Note: the PDK is modified. The flow below ran on ASAP7 with modified .lib files, in which the cells' delays, pin capacitances and power were randomly rescaled. The results are therefore not those of the original ASAP7. The other PDK files (.lef, .gds, wire RC) are unchanged.

`src/rtl/filter_buffer_5x5_if.sv`:
```
// Bundle between the weight-loading path (master) and the 5x5 filter store (slave).
// FILTER_BUFFER_CHECKSUM_EN adds the registered checksum signal.
interface filter_buffer_5x5_if #(
    parameter int N      = 5,
    parameter int DATA_W = 16
);
    logic                     read;
    logic signed [DATA_W-1:0] input_filter  [N-1:0][N-1:0];
    logic                     finish;
    logic signed [DATA_W-1:0] output_filter [N-1:0][N-1:0];
`ifdef FILTER_BUFFER_CHECKSUM_EN
    logic signed [DATA_W+4:0] checksum;

    modport master (
        output read,
        output input_filter,
        input  finish,
        input  output_filter,
        input  checksum
    );

    modport slave (
        input  read,
        input  input_filter,
        output finish,
        output output_filter,
        output checksum
    );
`else
    modport master (
        output read,
        output input_filter,
        input  finish,
        input  output_filter
    );

    modport slave (
        input  read,
        input  input_filter,
        output finish,
        output output_filter
    );
`endif
endinterface

```
`src/rtl/filter_buffer_5x5.sv`:
```
// Registered 5x5 signed filter store. A high `read` at a rising edge captures
// all taps and raises `finish` for that cycle; otherwise the taps hold.
// Optional: define FILTER_BUFFER_CHECKSUM_EN to add a registered signed sum
// of the captured taps (DATA_W+5 bits, cannot overflow for 25 taps).
module filter_buffer_5x5 #(
    parameter int N      = 5,
    parameter int DATA_W = 16
) (
    input  logic                clk,
    input  logic                rst_n,
    filter_buffer_5x5_if.slave  bus
);

    logic signed [DATA_W-1:0] taps [N-1:0][N-1:0];
    logic                     finish_q;

    // Tap storage and completion flag; finish is read delayed by one cycle.
    always_ff @(posedge clk or negedge rst_n) begin
        if (!rst_n) begin
            for (int unsigned r = 0; r < N; r++) begin
                for (int unsigned c = 0; c < N; c++) begin
                    taps[r][c] <= '0;
                end
            end
            finish_q <= 1'b0;
        end else begin
            finish_q <= bus.read;
            if (bus.read) begin
                for (int unsigned r = 0; r < N; r++) begin
                    for (int unsigned c = 0; c < N; c++) begin
                        taps[r][c] <= bus.input_filter[r][c];
                    end
                end
            end
        end
    end

    assign bus.output_filter = taps;
    assign bus.finish        = finish_q;

`ifdef FILTER_BUFFER_CHECKSUM_EN
    localparam int CSUM_W = DATA_W + 5;

    logic signed [CSUM_W-1:0] sum_next;
    logic signed [CSUM_W-1:0] csum_q;

    // Sign-extended sum of the incoming taps, ready to be captured with them.
    always_comb begin
        sum_next = '0;
        for (int unsigned r = 0; r < N; r++) begin
            for (int unsigned c = 0; c < N; c++) begin
                sum_next = sum_next + CSUM_W'(bus.input_filter[r][c]);
            end
        end
    end

    // Checksum register, loaded on the same edge as the taps.
    always_ff @(posedge clk or negedge rst_n) begin
        if (!rst_n) begin
            csum_q <= '0;
        end else if (bus.read) begin
            csum_q <= sum_next;
        end
    end

    assign bus.checksum = csum_q;
`endif

endmodule

```
`src/flat_wrapper.sv`:
```
// flat-port wrapper written by rule: the top's interface ports become plain ports
module filter_buffer_5x5_flat 
#(
    parameter int N      = 5,
    parameter int DATA_W = 16
)
  (clk, rst_n, bus_read, bus_input_filter, bus_finish, bus_output_filter);
  filter_buffer_5x5_if #(.N(N), .DATA_W(DATA_W)) bus_i ();
  input  logic clk;
  input  logic rst_n;
  input wire logic [$bits(bus_i.read)-1:0] bus_read;
  input wire logic [$bits(bus_i.input_filter)-1:0] bus_input_filter;
  output wire logic [$bits(bus_i.finish)-1:0] bus_finish;
  output wire logic [$bits(bus_i.output_filter)-1:0] bus_output_filter;
  assign bus_i.read = bus_read;
  assign bus_i.input_filter = {>>{bus_input_filter}};
  assign bus_finish = bus_i.finish;
  assign bus_output_filter = {>>{bus_i.output_filter}};
  filter_buffer_5x5 #(.N(N), .DATA_W(DATA_W)) u_core (.clk(clk), .rst_n(rst_n), .bus(bus_i));
endmodule
```
`config.mk`:
```
export PLATFORM = asap7
export DESIGN_NAME = filter_buffer_5x5_flat
export DESIGN_NICKNAME = d
export VERILOG_FILES = /design/src/rtl/filter_buffer_5x5_if.sv /design/src/rtl/filter_buffer_5x5.sv /design/src/flat_wrapper.sv
export SDC_FILE = /design/constraint.sdc
export NUM_CORES = 1
export LEC_CHECK = 0
export BUFFER_PORTS_ARGS = -buffer_cell BUFx2_ASAP7_75t_R
export CORE_AREA = 1 1 26.5 26.7
export CORNER = TC
export CTS_BUF_LIST = BUFx4_ASAP7_75t_R BUFx8_ASAP7_75t_R BUFx16f_ASAP7_75t_R
export DETAILED_ROUTE_END_ITERATION = 7
export DIE_AREA = 0 0 27.5 27.7
export PLACE_DENSITY = 0.7
export SKIP_LAST_GASP = 1
export SLEW_MARGIN = 5
export SYNTH_ARGS = -nofsm -noshare
export SYNTH_HDL_FRONTEND = slang
export SYNTH_SLANG_ARGS = --single-unit
export TC_NLDM_LIB_FILES = /design/modified/asap7sc7p5t_AO_RVT_TT_nldm_211120.lib /design/modified/asap7sc7p5t_INVBUF_RVT_TT_nldm_220122.lib /design/modified/asap7sc7p5t_OA_RVT_TT_nldm_211120.lib /design/modified/asap7sc7p5t_SIMPLE_RVT_TT_nldm_211120.lib /design/modified/asap7sc7p5t_SEQ_RVT_TT_nldm_220123.lib
```
`constraint.sdc`:
```
# times in ps, capacitances in fF
create_clock -name clk -period 80 [get_ports clk]
set_clock_uncertainty 5 [all_clocks]
set_input_delay 4 -clock clk [delete_from_list [all_inputs] [get_ports clk]]
set_output_delay 4 -clock clk [all_outputs]
set_load 5 [all_outputs]
```
`asap7_excerpts/config.mk`:
```
# From asap7/config.mk (excerpt)
# The design's config.mk overrides what is set with ?=.
export DONT_USE_CELLS          = *x1p*_ASAP7* *xp*_ASAP7*
export DONT_USE_CELLS          += SDF* ICG*
export PLACE_DENSITY ?= 0.60
export MIN_ROUTING_LAYER       ?= M2
export MIN_CLK_ROUTING_LAYER   ?= M4
export MAX_ROUTING_LAYER       ?= M7
```
`asap7_excerpts/tech.lef`:
```
# From asap7/lef/asap7_tech_1x_201209.lef (excerpt)
LAYER M2
  TYPE ROUTING ;
  DIRECTION HORIZONTAL ;
  WIDTH 0.018 ;
  PITCH 0.045 0.036 ;
END M2
LAYER M3
  TYPE ROUTING ;
  DIRECTION VERTICAL ;
  PITCH 0.036 ;
  WIDTH 0.018 ;
END M3
LAYER M4
  TYPE ROUTING ;
  DIRECTION HORIZONTAL ;
  PITCH 0.048 ;
  WIDTH 0.024 ;
END M4
LAYER M5
  TYPE ROUTING ;
  DIRECTION VERTICAL ;
  PITCH 0.048 ;
  WIDTH 0.024 ;
END M5
LAYER M6
  TYPE ROUTING ;
  DIRECTION HORIZONTAL ;
  PITCH 0.064 ;
  WIDTH 0.032 ;
END M6
LAYER M7
  TYPE ROUTING ;
  DIRECTION VERTICAL ;
  PITCH 0.064 ;
  WIDTH 0.032 ;
  TYPE ROUTING ;
  DIRECTION VERTICAL ;
END M7
# From asap7/lef/asap7sc7p5t_28_R_1x_220121a.lef (excerpt)
SITE asap7sc7p5t
  CLASS CORE ;
  SIZE 0.054 BY 0.270 ;
END asap7sc7p5t
```
`asap7_excerpts/setRC.tcl`:
```
# From asap7/setRC.tcl (excerpt)
# kohm/um and fF/um, for estimates until the routed wires are extracted.
set_layer_rc -layer M2 -resistance 4.62311E-02 -capacitance 1.84542E-01
set_layer_rc -layer M3 -resistance 3.63251E-02 -capacitance 1.53955E-01
set_layer_rc -layer M4 -resistance 2.03083E-02 -capacitance 1.89434E-01
set_layer_rc -layer M5 -resistance 1.93005E-02 -capacitance 1.71593E-01
set_layer_rc -layer M6 -resistance 1.18619E-02 -capacitance 1.76146E-01
set_layer_rc -layer M7 -resistance 1.25311E-02 -capacitance 1.47030E-01
set_wire_rc -signal -resistance 3.23151E-02 -capacitance 1.73323E-01
set_wire_rc -clock -resistance 5.13971E-02 -capacitance 1.44549E-01
```
`asap7_excerpts/modified/cells.lib`:
```
/* modified .lib (not the original values) */
/* An excerpt, not the whole library; the values are the modified ones that the flow read. Cells:
   for some kinds of gate, the type with the most instances after synthesis (run 1). Some cells of
   the worst setup path after layout (run 1) are included. Some of that path's arcs have their delay
   table, with only the index points near the path's slews and loads. The other tables are samples,
   cut to their first index points. All files have the units and conditions of the first. Everything
   else is left out. */
/* /design/modified/asap7sc7p5t_AO_RVT_TT_nldm_211120.lib (modified) */
library (asap7sc7p5t_AO_RVT_TT_nldm_211120) {
  delay_model : table_lookup;
  capacitive_load_unit (1,ff);
  leakage_power_unit : "1pW";
  time_unit : "1ps";
  voltage_unit : "1V";
  nom_voltage : 0.7;
  lu_table_template (delay_template_7x7_x1) {
    variable_1 : input_net_transition;
    variable_2 : total_output_net_capacitance;
  }
  power_lut_template (power_template_7x7_x1) {
    variable_1 : input_transition_time;
    variable_2 : total_output_net_capacitance;
  }
  cell (AO21x2_ASAP7_75t_R) {
    area : 0.10206;
    leakage_power () {
      value : 166.113;
    }
    pin (Y) {
      direction : output;
      function : "(A1 * A2) + (B)";
      timing () {
        related_pin : "A1";
        timing_sense : positive_unate;
        timing_type : combinational;
        cell_rise (delay_template_7x7_x1) {
          index_1 ("5, 10");
          index_2 ("1.44, 2.88, 5.76");
          values ( \
            "16.0245, 18.9158, 23.9355", \
            "16.9298, 19.816, 24.8363" \
          );
        }
      }
      internal_power () {
        related_pin : "B";
        when : "(!A1 * !A2)";
        rise_power (power_template_7x7_x1) {
          index_1 ("5, 10");
          index_2 ("1.44, 2.88");
          values ( \
            "0.121678, 0.127735", \
            "0.119083, 0.124857" \
          );
        }
      }
    }
    pin (A1) {
      direction : input;
      capacitance : 0.578593;
    }
    pin (A2) {
      direction : input;
      capacitance : 0.594672;
    }
    pin (B) {
      direction : input;
      capacitance : 0.595344;
    }
  }
}
/* /design/modified/asap7sc7p5t_INVBUF_RVT_TT_nldm_220122.lib (modified) */
library (asap7sc7p5t_INVBUF_RVT_TT_nldm_211120) {
  lu_table_template (delay_template_7x7_x1) {
    variable_1 : input_net_transition;
    variable_2 : total_output_net_capacitance;
  }
  cell (BUFx3_ASAP7_75t_R) {
    area : 0.08748;
    leakage_power () {
      value : 173.941;
    }
    pin (Y) {
      direction : output;
      function : "A";
      timing () {
        related_pin : "A";
        timing_sense : positive_unate;
        timing_type : combinational;
        cell_rise (delay_template_7x7_x1) {
          index_1 ("10, 20");
          index_2 ("2.88, 5.76");
          values ( \
            "12.872, 15.6564", \
            "15.0286, 17.7943" \
          );
        }
      }
    }
    pin (A) {
      direction : input;
      capacitance : 0.717733;
    }
  }
  cell (INVx1_ASAP7_75t_R) {
    area : 0.04374;
    leakage_power () {
      value : 74.1803;
    }
    pin (Y) {
      direction : output;
      function : "!A";
      timing () {
        related_pin : "A";
        timing_sense : negative_unate;
        timing_type : combinational;
        cell_rise (delay_template_7x7_x1) {
          index_1 ("20, 40");
          index_2 ("0.72, 1.44, 2.88, 5.76");
          values ( \
            "6.49219, 8.55042, 11.8522, 18.1762", \
            "8.78634, 11.5912, 15.8122, 22.3787" \
          );
        }
      }
    }
    pin (A) {
      direction : input;
      capacitance : 0.706718;
    }
  }
}
/* /design/modified/asap7sc7p5t_OA_RVT_TT_nldm_211120.lib (modified) */
library (asap7sc7p5t_OA_RVT_TT_nldm_211120) {
  lu_table_template (delay_template_7x7_x1) {
    variable_1 : input_net_transition;
    variable_2 : total_output_net_capacitance;
  }
  cell (OA21x2_ASAP7_75t_R) {
    area : 0.10206;
    leakage_power () {
      value : 133.367;
    }
    pin (Y) {
      direction : output;
      function : "(A1 * B) + (A2 * B)";
      timing () {
        related_pin : "A1";
        timing_sense : positive_unate;
        timing_type : combinational;
        cell_rise (delay_template_7x7_x1) {
          index_1 ("5, 10, 20");
          index_2 ("1.44, 2.88");
          values ( \
            "12.8313, 15.0747", \
            "13.7565, 15.9984", \
            "15.7702, 17.9781" \
          );
        }
      }
    }
    pin (A1) {
      direction : input;
      capacitance : 0.549137;
    }
    pin (A2) {
      direction : input;
      capacitance : 0.579042;
    }
    pin (B) {
      direction : input;
      capacitance : 0.566927;
    }
  }
}
/* /design/modified/asap7sc7p5t_SIMPLE_RVT_TT_nldm_211120.lib (modified) */
library (asap7sc7p5t_SIMPLE_RVT_TT_nldm_211120) {
  lu_table_template (delay_template_7x7_x1) {
    variable_1 : input_net_transition;
    variable_2 : total_output_net_capacitance;
  }
  power_lut_template (power_template_7x7_x1) {
    variable_1 : input_transition_time;
    variable_2 : total_output_net_capacitance;
  }
  cell (NAND2x1_ASAP7_75t_R) {
    area : 0.08748;
    leakage_power () {
      value : 94.8849;
    }
    pin (Y) {
      direction : output;
      function : "(!A) + (!B)";
      timing () {
        related_pin : "A";
        timing_sense : negative_unate;
        timing_type : combinational;
        cell_rise (delay_template_7x7_x1) {
          index_1 ("5, 10");
          index_2 ("0.72, 1.44, 2.88");
          values ( \
            "5.81118, 7.47113, 10.7088", \
            "6.7718, 8.48624, 11.7131" \
          );
        }
      }
    }
    pin (A) {
      direction : input;
      capacitance : 0.891165;
    }
    pin (B) {
      direction : input;
      capacitance : 0.891298;
    }
  }
  cell (NOR2x1_ASAP7_75t_R) {
    area : 0.08748;
    leakage_power () {
      value : 108.323;
    }
    pin (Y) {
      direction : output;
      function : "(!A * !B)";
      timing () {
        related_pin : "A";
        timing_sense : negative_unate;
        timing_type : combinational;
        cell_rise (delay_template_7x7_x1) {
          index_1 ("5, 10, 20");
          index_2 ("0.72, 1.44");
          values ( \
            "6.17244, 8.03836", \
            "7.17242, 9.05307", \
            "8.76012, 10.8528" \
          );
        }
      }
      internal_power () {
        related_pin : "B";
        rise_power (power_template_7x7_x1) {
          index_1 ("5, 10");
          index_2 ("0.72, 1.44");
          values ( \
            "0.132287, 0.13488", \
            "0.128093, 0.132082" \
          );
        }
      }
    }
    pin (A) {
      direction : input;
      capacitance : 0.851156;
    }
    pin (B) {
      direction : input;
      capacitance : 0.864603;
    }
  }
  cell (TIEHIx1_ASAP7_75t_R) {
    area : 0.04374;
    leakage_power () {
      value : 0.973285;
    }
    pin (H) {
      direction : output;
      function : "1";
    }
  }
}
/* /design/modified/asap7sc7p5t_SEQ_RVT_TT_nldm_220123.lib (modified) */
library (asap7sc7p5t_SEQ_RVT_TT_nldm_220123) {
  lu_table_template (delay_template_7x7) {
    variable_1 : input_net_transition;
    variable_2 : total_output_net_capacitance;
  }
  power_lut_template (passive_power_template_7x1) {
    variable_1 : input_transition_time;
  }
  cell (DFFASRHQNx1_ASAP7_75t_R) {
    area : 0.37908;
    leakage_power () {
      value : 334.724;
    }
    pin (QN) {
      direction : output;
      function : "IQN";
      timing () {
        related_pin : "CLK";
        timing_sense : non_unate;
        timing_type : rising_edge;
        cell_fall (delay_template_7x7) {
          index_1 ("20, 40");
          index_2 ("2.88, 5.76, 11.52");
          values ( \
            "62.9064, 74.5918, 93.4023", \
            "67.8373, 79.5262, 98.35" \
          );
        }
      }
    }
    pin (CLK) {
      direction : input;
      capacitance : 0.462899;
      internal_power () {
        when : "(!D * !RESETN * !SETN * !QN)";
        rise_power (passive_power_template_7x1) {
          index_1 ("5, 10, 20");
          values ( \
            "0.208271, 0.206004, 0.202198" \
          );
        }
      }
    }
    pin (D) {
      direction : input;
      capacitance : 0.561679;
    }
    pin (RESETN) {
      direction : input;
      capacitance : 0.73979;
    }
    pin (SETN) {
      direction : input;
      capacitance : 1.07945;
    }
    ff (IQN,IQNN) {
      clear : "!SETN";
      clocked_on : "CLK";
      next_state : "!D";
      preset : "!RESETN";
    }
  }
}
```
The following results are with the modified .lib, not the original.
After elaboration in Yosys (flattened, before gate mapping). Cells that the tools add are included.

Register bits: 401. Bits of input ports: 403. Output and inout port bits: 401. Word-level logic and storage cells: 26.

Depth between registers and ports, before layout. Gate-level depths: netlist (run 1).

Word-level depth: 0. Depth in mapped cells: 5. Mapped depth without buffers: 3.

Least setup slack after synthesis (run 1). No wires, ideal clock.

Kind: reg-to-reg. From: register u_core.bus.output_filter[396] (netlist name). To: register u_core.taps (netlist bit u_core.bus.output_filter[396]). Buffers on the path: 0. Data required time: 59.1 ps. Arrival: 76.7 ps. Clock period less this slack: 97.6 ps. Stages on the path, launching flop included: 3. Setup slack: -17.6 ps. Setup time: 15.9 ps. Path through: DFFASRHQNx1 -> INVx1 -> OA21x2.

RTL lines: end signal: indexed assignment (RTL line filter_buffer_5x5.sv:31) `taps[r][c] <= bus.input_filter[r][c];`; end: declaration (RTL line filter_buffer_5x5.sv:14) `logic signed [DATA_W-1:0] taps [N-1:0][N-1:0];`.

Final worst setup path (run 1).
From: register u_core.taps (netlist bit u_core.bus.output_filter[313]). To: output bus_output_filter[313].

RTL lines: end: declaration (RTL line flat_wrapper.sv:14) `output wire logic [$bits(bus_i.output_filter)-1:0] bus_output_filter;`.

No word-level cell between the ends.

Use of the excerpt's cells after synthesis (run 1).
Cells by type: INVx1 (number 402, area 17.583 sq um); DFFASRHQNx1 (number 401, area 152.011 sq um); AO21x2 (number 399, area 40.722 sq um); NOR2x1 (number 399, area 34.905 sq um); BUFx3 (number 43, area 3.762 sq um); OA21x2 (number 1, area 0.102 sq um); NAND2x1 (number 1, area 0.087 sq um); TIEHIx1 (number 1, area 0.044 sq um); types not in the excerpt (3) (number 46, area 7.261 sq um); total (number 1693, area 256.477 sq um).

Cell delays on the worst setup path of the routed design (run 1). Loads are pin plus wire capacitance. Wire resistance can move a delay away from a plain table lookup.

Kind: reg-to-output. Launch clock arrival: 66.2 ps.

Arc by arc: DFFASRHQNx1 (timing arc CLK->QN, edges rise->fall, wire delay to the input 0.0 ps, slew at the input 20.8 ps, fanout 2, load capacitance 3.29 fF, arc delay 64.4 ps, arrival at the output 130.7 ps); INVx1 (timing arc A->Y, edges fall->rise, wire delay to the input 0.9 ps, slew at the input 36.6 ps, fanout 1, load capacitance 1.62 fF, arc delay 11.5 ps, arrival at the output 143.1 ps); BUFx3 (timing arc A->Y, edges rise->rise, wire delay to the input 0.2 ps, slew at the input 13.5 ps, fanout 1, load capacitance 5.32 fF, arc delay 15.7 ps, arrival at the output 159.0 ps).

Arrival: 159.6 ps. Data required time: 71.0 ps. Setup slack: -88.6 ps.

The following results are with the modified .lib, not the original.
==> Implementation_results.wiki, run 1 <==
{| class="wikitable"
! Metric !! Value
|-
| Outcome || finished with violations
|-
| Failing checks || hold timing, setup timing
|-
| Detailed router's first-iteration violation count || 907
|-
| Data arrival time of the critical path || about 160 ps
|-
| Pin slew with the least headroom to its limit || 88.3 ps
|-
| Final HPWL from detailed placement || 5830 µm
|-
| Drt wl/cell || 2.58 µm
|-
| Minimum setup slack in the final design || -88.6 ps
|-
| Tightest hold margin || -31.3 ps
|-
| Standard cell core area || 646 µm²
|-
| Share of final-layout standard cells stronger than drive strength 1 || roughly two thirds
|-
| Via count of the first global-routing pass || 24551
|-
| Chip Height || approximately 28 µm
|-
| Max-slew headroom || 72.4%
|-
| Final Hold Violating Endpoints || 218
|-
| Setup-violating endpoint count in the final report || 801
|-
| IO buf count || around 800
|-
| Clk pin slew, worst setup/hold paths || about 21 ps
|-
| Maximum vdd drop || 15800 µV
|-
| Tcrit/Tclk final || 211%
|-
| Cell types with the largest area share after synthesis || DFFASRHQNx1_ASAP7_75t_R (59%), AO21x2_ASAP7_75t_R (16%), NOR2x1_ASAP7_75t_R (14%), INVx1_ASAP7_75t_R (6.9%), BUFx6f_ASAP7_75t_R (2.3%)
|-
| Via count of the routed design || about 33000
|-
| Number of sinks on the clock net || 401
|-
| Count of placed standard cells including taps || between 3000 and 4000
|-
| Die Wd || 27.5 µm
|-
| Yosys Warn Count || 1
|-
| Post-layout min period || 169 ps
|-
| CTS tree || done
|-
| Post-synth design cell area || between 200 and 300 µm²
|-
| TritonCTS Buffers || 21
|-
| Sequential-to-total area share from yosys stat || 59.3%
|-
| Reported max-cap violation count || 0
|-
| Highest net fanout along the worst path || 2
|-
| Type of element launching the critical path || register
|-
| Diodes inserted || 0
|-
| Start-to-end type of the worst setup path || register to output port
|-
| Total design power || 13.3 mW
|-
| Leakage dissipation || 368 nW
|-
| Worst Hold Class || input port to register
|-
| Proportion of netlist area held by the largest area contributor || a little under 60%
|-
| Number of distinct standard cells referenced by the synthesized netlist || 11
|-
| Routed length on M2 || 3220 µm
|-
| Routed wl M4 || approximately 2200 µm
|-
| First-pass GRT wire length || approximately 13000 µm
|-
| Crit. End Element || output port
|-
| Largest net degree at the start of global routing || 81
|-
| Placer Congestion || about 0.6
|-
| Number of search-and-repair iterations in the first detailed-routing pass || 6
|-
| Highest attainable clock frequency || between 5 and 6 GHz
|-
| Required time of the critical path || 71 ps
|-
| Final core utilization || roughly 77%
|-
| Synthesized netlist cell count || 1693
|-
| DRT antenna net count || 0
|-
| Drc violations || 0
|-
| Setup repair after global routing missed its margin || yes
|-
| Number of cell rows || 94
|-
| Final Non-Filler Cells || slightly above 5000
|-
| Syn avg cell area || 0.151 µm²
|-
| P&R area growth vs syn || 95.0%
|-
| Number of synthesized register bits || 401
|-
| Cell Pwr Density || roughly 27000 nW/µm²
|-
| Full die area || between 700 and 800 µm²
|-
| Maximum level of the CTS H-tree || 1
|-
| Clk Tree Root Cell || BUFx8_ASAP7_75t_R
|-
| Number of top-level pins || 804
|-
| Cell type with the highest aggregate area in the netlist || DFFASRHQNx1_ASAP7_75t_R
|-
| All-Layer GR Usage || 13.4%
|-
| Starting density of the core || 39.7%
|-
| Detailed-routed wire length on M3 || 6730 µm
|-
| Detailed-route vias per instance || 6.48
|-
| Final net count || 5246
|-
| Max Root-Sink Buffers || 3
|-
| Max-slew violation count || 0
|-
| Sum of negative setup slack || -41905 ps
|-
| Worst-Skew Late Latency || 63 ps
|-
| Global route overflow || 0
|-
| Post-Route WL || 13100 µm
|}
[critical path: stages (launching register included)]
cell                     delay [ps]
DFFASRHQNx1_ASAP7_75t_R          64
INVx1_ASAP7_75t_R                12
BUFx3_ASAP7_75t_R                16
[placed cells by master, fill, tap and decap left out, drive strengths merged]
| master | instances |
|---|---|
| AO21 | 399 |
| BUF | 2847 |
| DFFASRHQN | 401 |
| INV | 406 |
| NAND2 | 1 |
| NOR2 | 399 |
| OA21 | 1 |
| TIEHI | 401 |
[worst paths after layout]
kind | startpoint | end | slack (ps) | cells past startpoint
worst max-delay path | u_core.bus.output_filter[313] | bus_output_filter[313] | -89 | 2
worst min-delay path | bus_input_filter[80] | u_core.bus.output_filter[80] | -31 | 4
worst max register to register | u_core.bus.output_filter[313] | u_core.bus.output_filter[313] | -42 | 3
worst min register to register | u_core.bus.output_filter[396] | u_core.bus.output_filter[396] | 51 | 2
max in group asynchronous | rst_n | u_core.bus.output_filter[64] | 5 | 9
min in group asynchronous | rst_n | u_core.bus.output_filter[323] | -4 | 7
[state kept, by name (all words and copies together) (netlist names)]
signal                    count
u_core.bus.finish             1
u_core.bus.output_filter    400
[metal layers]
layer	track usage (%)	share of wire, %	vias to the layer above
M1	-	-	10896
M2	27.0	25	16810
M3	28.3	51	4498
M4	5.37	17	783
M5	4.86	7.2	8
M6	0	0.030	4
M7	0	0.061	-
[cells by family after synthesis]
| group | synth area share (%) |
|---|---|
| simple gates | 13.6 |
| other cells | 0.0171 |
| compound gates | 15.9 |
| buf+inv | 11.2 |
| flops | 59.3 |
[per-stage QoR]
stage	area, µm²	setup slack [ps]
finish	500	-88.6
global route	500	-89.3
CTS	431	-81.5
detailed placement	339	-30.7
global placement	339	-30.0
floorplan	274	-14.6
[timing repair]
| item | in CTS | in global routing |
|---|---|---|
| gates resized for setup | 407 | 6 |
| pin swaps | 0 | 0 |
| hold buffers | 695 | 850 |
| endpoints found under the hold margin | 802 | 401 |
| setup buffers | 310 | 123 |
| endpoints found under the setup margin | 801 | 816 |
[area by class of cell]
cell class	count	area, µm²
clock inverter	4	0.321
clock buffer	31	7.98
sequential	401	152
multi-input combinational	800	75.9
tap	236	6.88
inverter	402	17.6
tie	401	17.5
timing repair buffer	2816	222
fill	1582	145
[cell usage after synthesis]
| library cell | instances |
|---|---|
| INVx1_ASAP7_75t_R | 402 |
| DFFASRHQNx1_ASAP7_75t_R | 401 |
| AO21x2_ASAP7_75t_R | 399 |
| NOR2x1_ASAP7_75t_R | 399 |
| BUFx3_ASAP7_75t_R | 43 |
| BUFx6f_ASAP7_75t_R | 40 |
| BUFx12f_ASAP7_75t_R | 5 |
| BUFx4f_ASAP7_75t_R | 1 |
| NAND2x1_ASAP7_75t_R | 1 |
| OA21x2_ASAP7_75t_R | 1 |
| TIEHIx1_ASAP7_75t_R | 1 |
[power breakdown]
| part | switching [mW] | internal, mW |
|---|---|---|
| Clock | 2.19 | 1.25 |
| Combinational | 3.20 | 2.07 |
| Sequential | 0.459 | 4.11 |
Note: power is estimated with default switching activity, not from simulation.
==> run 2: changes to the inputs <==
--- a/config.mk
+++ b/config.mk
@@ -11,6 +11,7 @@
 export CTS_BUF_LIST = BUFx4_ASAP7_75t_R BUFx8_ASAP7_75t_R BUFx16f_ASAP7_75t_R
 export DETAILED_ROUTE_END_ITERATION = 7
 export DIE_AREA = 0 0 27.5 27.7
+export MAX_ROUTING_LAYER = M5
 export PLACE_DENSITY = 0.7
 export SKIP_LAST_GASP = 1
 export SLEW_MARGIN = 5
The following results are with the modified .lib, not the original.
==> run 2 against run 1 <==
Against the previous run:
- the flow still finishes with violations (hold timing, setup timing)
- final area fell by 0.22%
- wire length shrank 1.5%
- flip-flop and latch count unchanged
- fmax up 1.9%
- hold slack gained 3.7 ps
- global-route usage rose by 3.9 points
- sequential power barely moved
- sequential share of layout area rose by 0.066 points
- critical path depth did not move
- highest routed layer is now M5
==> Implementation_results.wiki, run 2 (synthesis gave the netlist of run 1 again) <==
{| class="wikitable"
! Metric !! Value
|-
| Destination of the worst hold path || u_core.bus.output_filter[160]
|-
| Chip Height || 27.7 µm (unchanged)
|-
| Drc violations || 0 (unchanged)
|-
| Start-to-end type of the worst setup path || register to output port
|-
| TritonCTS Buffers || 21 (unchanged)
|-
| Final HPWL from detailed placement || 5820 µm (-0.25%)
|-
| Number of search-and-repair iterations in the first detailed-routing pass || 4 (-2)
|-
| All-Layer GR Usage || 17.2% (+3.9 points)
|-
| Worst Hold Class || input port to register
|-
| Maximum level of the CTS H-tree || 1 (unchanged)
|-
| Maximum vdd drop || 20200 µV (+28%)
|-
| Via count of the first global-routing pass || 24208 (-1.4%)
|-
| Type of element launching the critical path || register
|-
| Fraction of power spent switching nets || 44.2% (+0.12 points)
|-
| P&R area growth vs syn || 94.6%
|-
| IO buf count || 803 (unchanged)
|-
| Number of cell rows || 94 (unchanged)
|-
| Final Non-Filler Cells || 5086 (-0.098%)
|-
| Reported max-cap violation count || 0 (unchanged)
|-
| Required time of the critical path || 71 ps (about the same)
|-
| Largest net degree at the start of global routing || 66 (-19%)
|-
| Tightest hold margin || -27.7 ps (+3.65 ps)
|-
| Hold Path Cell Cnt || 4 (unchanged)
|-
| Number of cells on the worst reg-to-reg path || 3 (unchanged)
|-
| Via count of the routed design || 32486 (-1.6%)
|-
| Max-slew violation count || 0 (unchanged)
|-
| Crit. End Element || output port
|-
| Part of the power in combinational logic || 39.8% (about the same)
|-
| Clk Tree Root Cell || BUFx8_ASAP7_75t_R
|-
| Outcome || finished with violations
|-
| Die Wd || 27.5 µm (unchanged)
|-
| Full die area || 762 µm² (unchanged)
|-
| Number of top-level pins || 804 (unchanged)
|-
| Leakage dissipation || 367 nW (-0.35%)
|-
| Setup repair after global routing missed its margin || yes
|-
| Reg-to-Reg End || u_core.bus.output_filter[107]
|-
| Commonest non-fill, non-tap cell in the layout || BUFx2_ASAP7_75t_R
|-
| Portion of total power attributed to sequential cells || 34.7% (+0.3 points)
|-
| M3 Usage GRT || 27.8% (-0.49 points)
|-
| Total design power || 13.2 mW (-0.77%)
|-
| Tcrit/Tclk final || 207% (-3.9 points)
|-
| Minimum setup slack in the final design || -85.4 ps (+3.14 ps)
|-
| Clk pin slew, worst setup/hold paths || 18 ps (-3 ps)
|-
| Most used routing layer in global routing || M3
|-
| Reg2Reg Setup Slack || -45 ps (-4 ps)
|-
| Highest attainable clock frequency || 6.04 GHz (+1.9%)
|-
| Number of sinks on the clock net || 401 (unchanged)
|-
| Data arrival time of the critical path || 156 ps (-3 ps)
|-
| Global route overflow || 0 (unchanged)
|-
| Max Root-Sink Buffers || 3 (unchanged)
|-
| Starting density of the core || 39.7% (unchanged)
|-
| Failing checks || hold timing, setup timing
|-
| NetSw || 5.82 mW (-0.50%)
|-
| Cell internal pwr || 7.35 mW (-0.98%)
|-
| Diodes inserted || 0 (unchanged)
|-
| Placer Congestion || 0.679 (+10%)
|-
| Clock network fraction of total power || 25.5% (-0.4 points)
|-
| M2 Track Usage GR || 27.4% (+0.38 points)
|-
| Final net count || 5241 (-0.095%)
|-
| Max-slew headroom || 74.6% (+2.2 points)
|-
| Final Hold Violating Endpoints || 187 (-14%)
|-
| Post-place setup slack || -32.0 ps (-1.34 ps)
|-
| Detailed router's first-iteration violation count || 829 (-8.6%)
|-
| Min-Delay Startpoint || bus_input_filter[160]
|-
| Top cell family by delay on the critical path || flip-flops
|-
| Post-layout min period || 165 ps (-3.14 ps)
|-
| Count of placed standard cells including taps || 3126 (+0.13%)
|-
| Pin slew with the least headroom to its limit || 81.2 ps (-7.11 ps)
|-
| Count of filler cells inserted in the layout || 1617 (+2.2%)
|-
| DRT antenna net count || 0 (unchanged)
|-
| Largest stage delay on the critical path || 66 ps (+2 ps)
|-
| Launch point of the worst reg-to-reg path || u_core.bus.output_filter[107]
|-
| Commonest non-fill, non-tap cells in the layout || BUFx2_ASAP7_75t_R (1942), BUFx3_ASAP7_75t_R (812), INVx1_ASAP7_75t_R (401), DFFASRHQNx1_ASAP7_75t_R (401), TIEHIx1_ASAP7_75t_R (401)
|-
| Critical Path Slowest Stage Cell || DFFASRHQNx1_ASAP7_75t_R
|-
| Drt wl/cell || 2.54 µm (-1.4%)
|-
| M4 track utilization from global routing || 5.17% (-0.20 points)
|-
| Standard cell core area || 646 µm² (unchanged)
|-
| Flip-flop count of the largest register, all copies and words added || 400 (unchanged)
|-
| First-pass GRT wire length || 13000 µm (-0.66%)
|-
| Cell Pwr Density || 26400 nW/µm² (-0.55%)
|-
| Worst-Skew Late Latency || 63 ps (about the same)
|-
| Setup-violating endpoint count in the final report || 801 (unchanged)
|-
| Share of final-layout standard cells stronger than drive strength 1 || 66.9% (-0.075 points)
|-
| Detailed-route vias per instance || 6.39 (-1.5%)
|-
| Highest net fanout along the worst path || 2 (unchanged)
|-
| Post-Route WL || 12900 µm (-1.5%)
|-
| Bufs and invs on worst path || 2 (unchanged)
|-
| CTS tree || done
|-
| Cell-by-cell listing of the critical path || INVx1, BUFx3
|}
-- run 2: routing by layer --
| layer | share of wire [%] | wire length, µm |
|---|---|---|
| M7 | 0 | 0 |
| M5 | 7.4 | 959 |
| M4 | 17 | 2200 |
| M2 | 25 | 3260 |
| M3 | 50 | 6500 |
| M6 | 0 | 0 |
-- run 2: worst max path at each step --
stage	from	to	slack, ps	cells after the start
6_report	u_core.bus.output_filter[107]	bus_output_filter[107]	-85	2
5_1_grt	u_core.bus.output_filter[129]	bus_output_filter[129]	-89	2
4_1_cts	u_core.bus.output_filter[97]	bus_output_filter[97]	-85	2
3_5_place_dp	bus_read	u_core.bus.output_filter[137]	-32	5
3_3_place_gp	bus_read	u_core.bus.output_filter[160]	-31	5
2_1_floorplan	u_core.bus.output_filter[396]	u_core.bus.output_filter[396]	-15	2
-- run 2: tightest hold or removal path, stage by stage --
cell and delay (ps):
BUFx2_ASAP7_75t_R 11, BUFx2_ASAP7_75t_R 11, BUFx2_ASAP7_75t_R 11, AO21x2_ASAP7_75t_R 17
-- run 2: power by group through the flow --
stage          combinational (mW)  clock, mW  sequential (mW)
2_1_floorplan                2.22          0             4.52
3_3_place_gp                 3.20          0             4.58
3_5_place_dp                 3.22          0             4.58
4_1_cts                      4.26       3.25             4.49
5_1_grt                      5.37       3.45             4.58
6_report                     5.25       3.36             4.57
-- run 2: timing repair --
action | 4_1_cts | 5_1_grt
setup endpoints to repair | 801 | 803
endpoints found under the hold margin | 802 | 401
hold buffers | 694 | 849
gates resized for setup | 406 | 2
gates cloned | 0 | 0
setup buffers | 304 | 128
-- run 2: metrics by stage --
| step | TNS (ps) | utilization [%] | cell area (µm²) |
|---|---|---|---|
| after floorplan | -4374 | - | 274 |
| after global placement | -12571 | 52.5 | 339 |
| after detailed placement | -12865 | 52.5 | 339 |
| after CTS | -38330 | 66.6 | 430 |
| after global routing | -43167 | 77.3 | 499 |
| final | -41226 | 77.3 | 499 |
-- run 2: cell type report --
cell class | count | area (µm²) | share of cell area (%)
repair buffers | 2811 | 221 | 44.3
flip-flops and latches | 401 | 152 | 30.5
multi-input cells | 800 | 75.8 | 15.2
inverters | 402 | 17.6 | 3.53
tie cells | 401 | 17.5 | 3.51
clock buffers | 30 | 7.51 | 1.50
well taps | 236 | 6.88 | 1.38
clock inverters | 5 | 0.408 | 0.0818
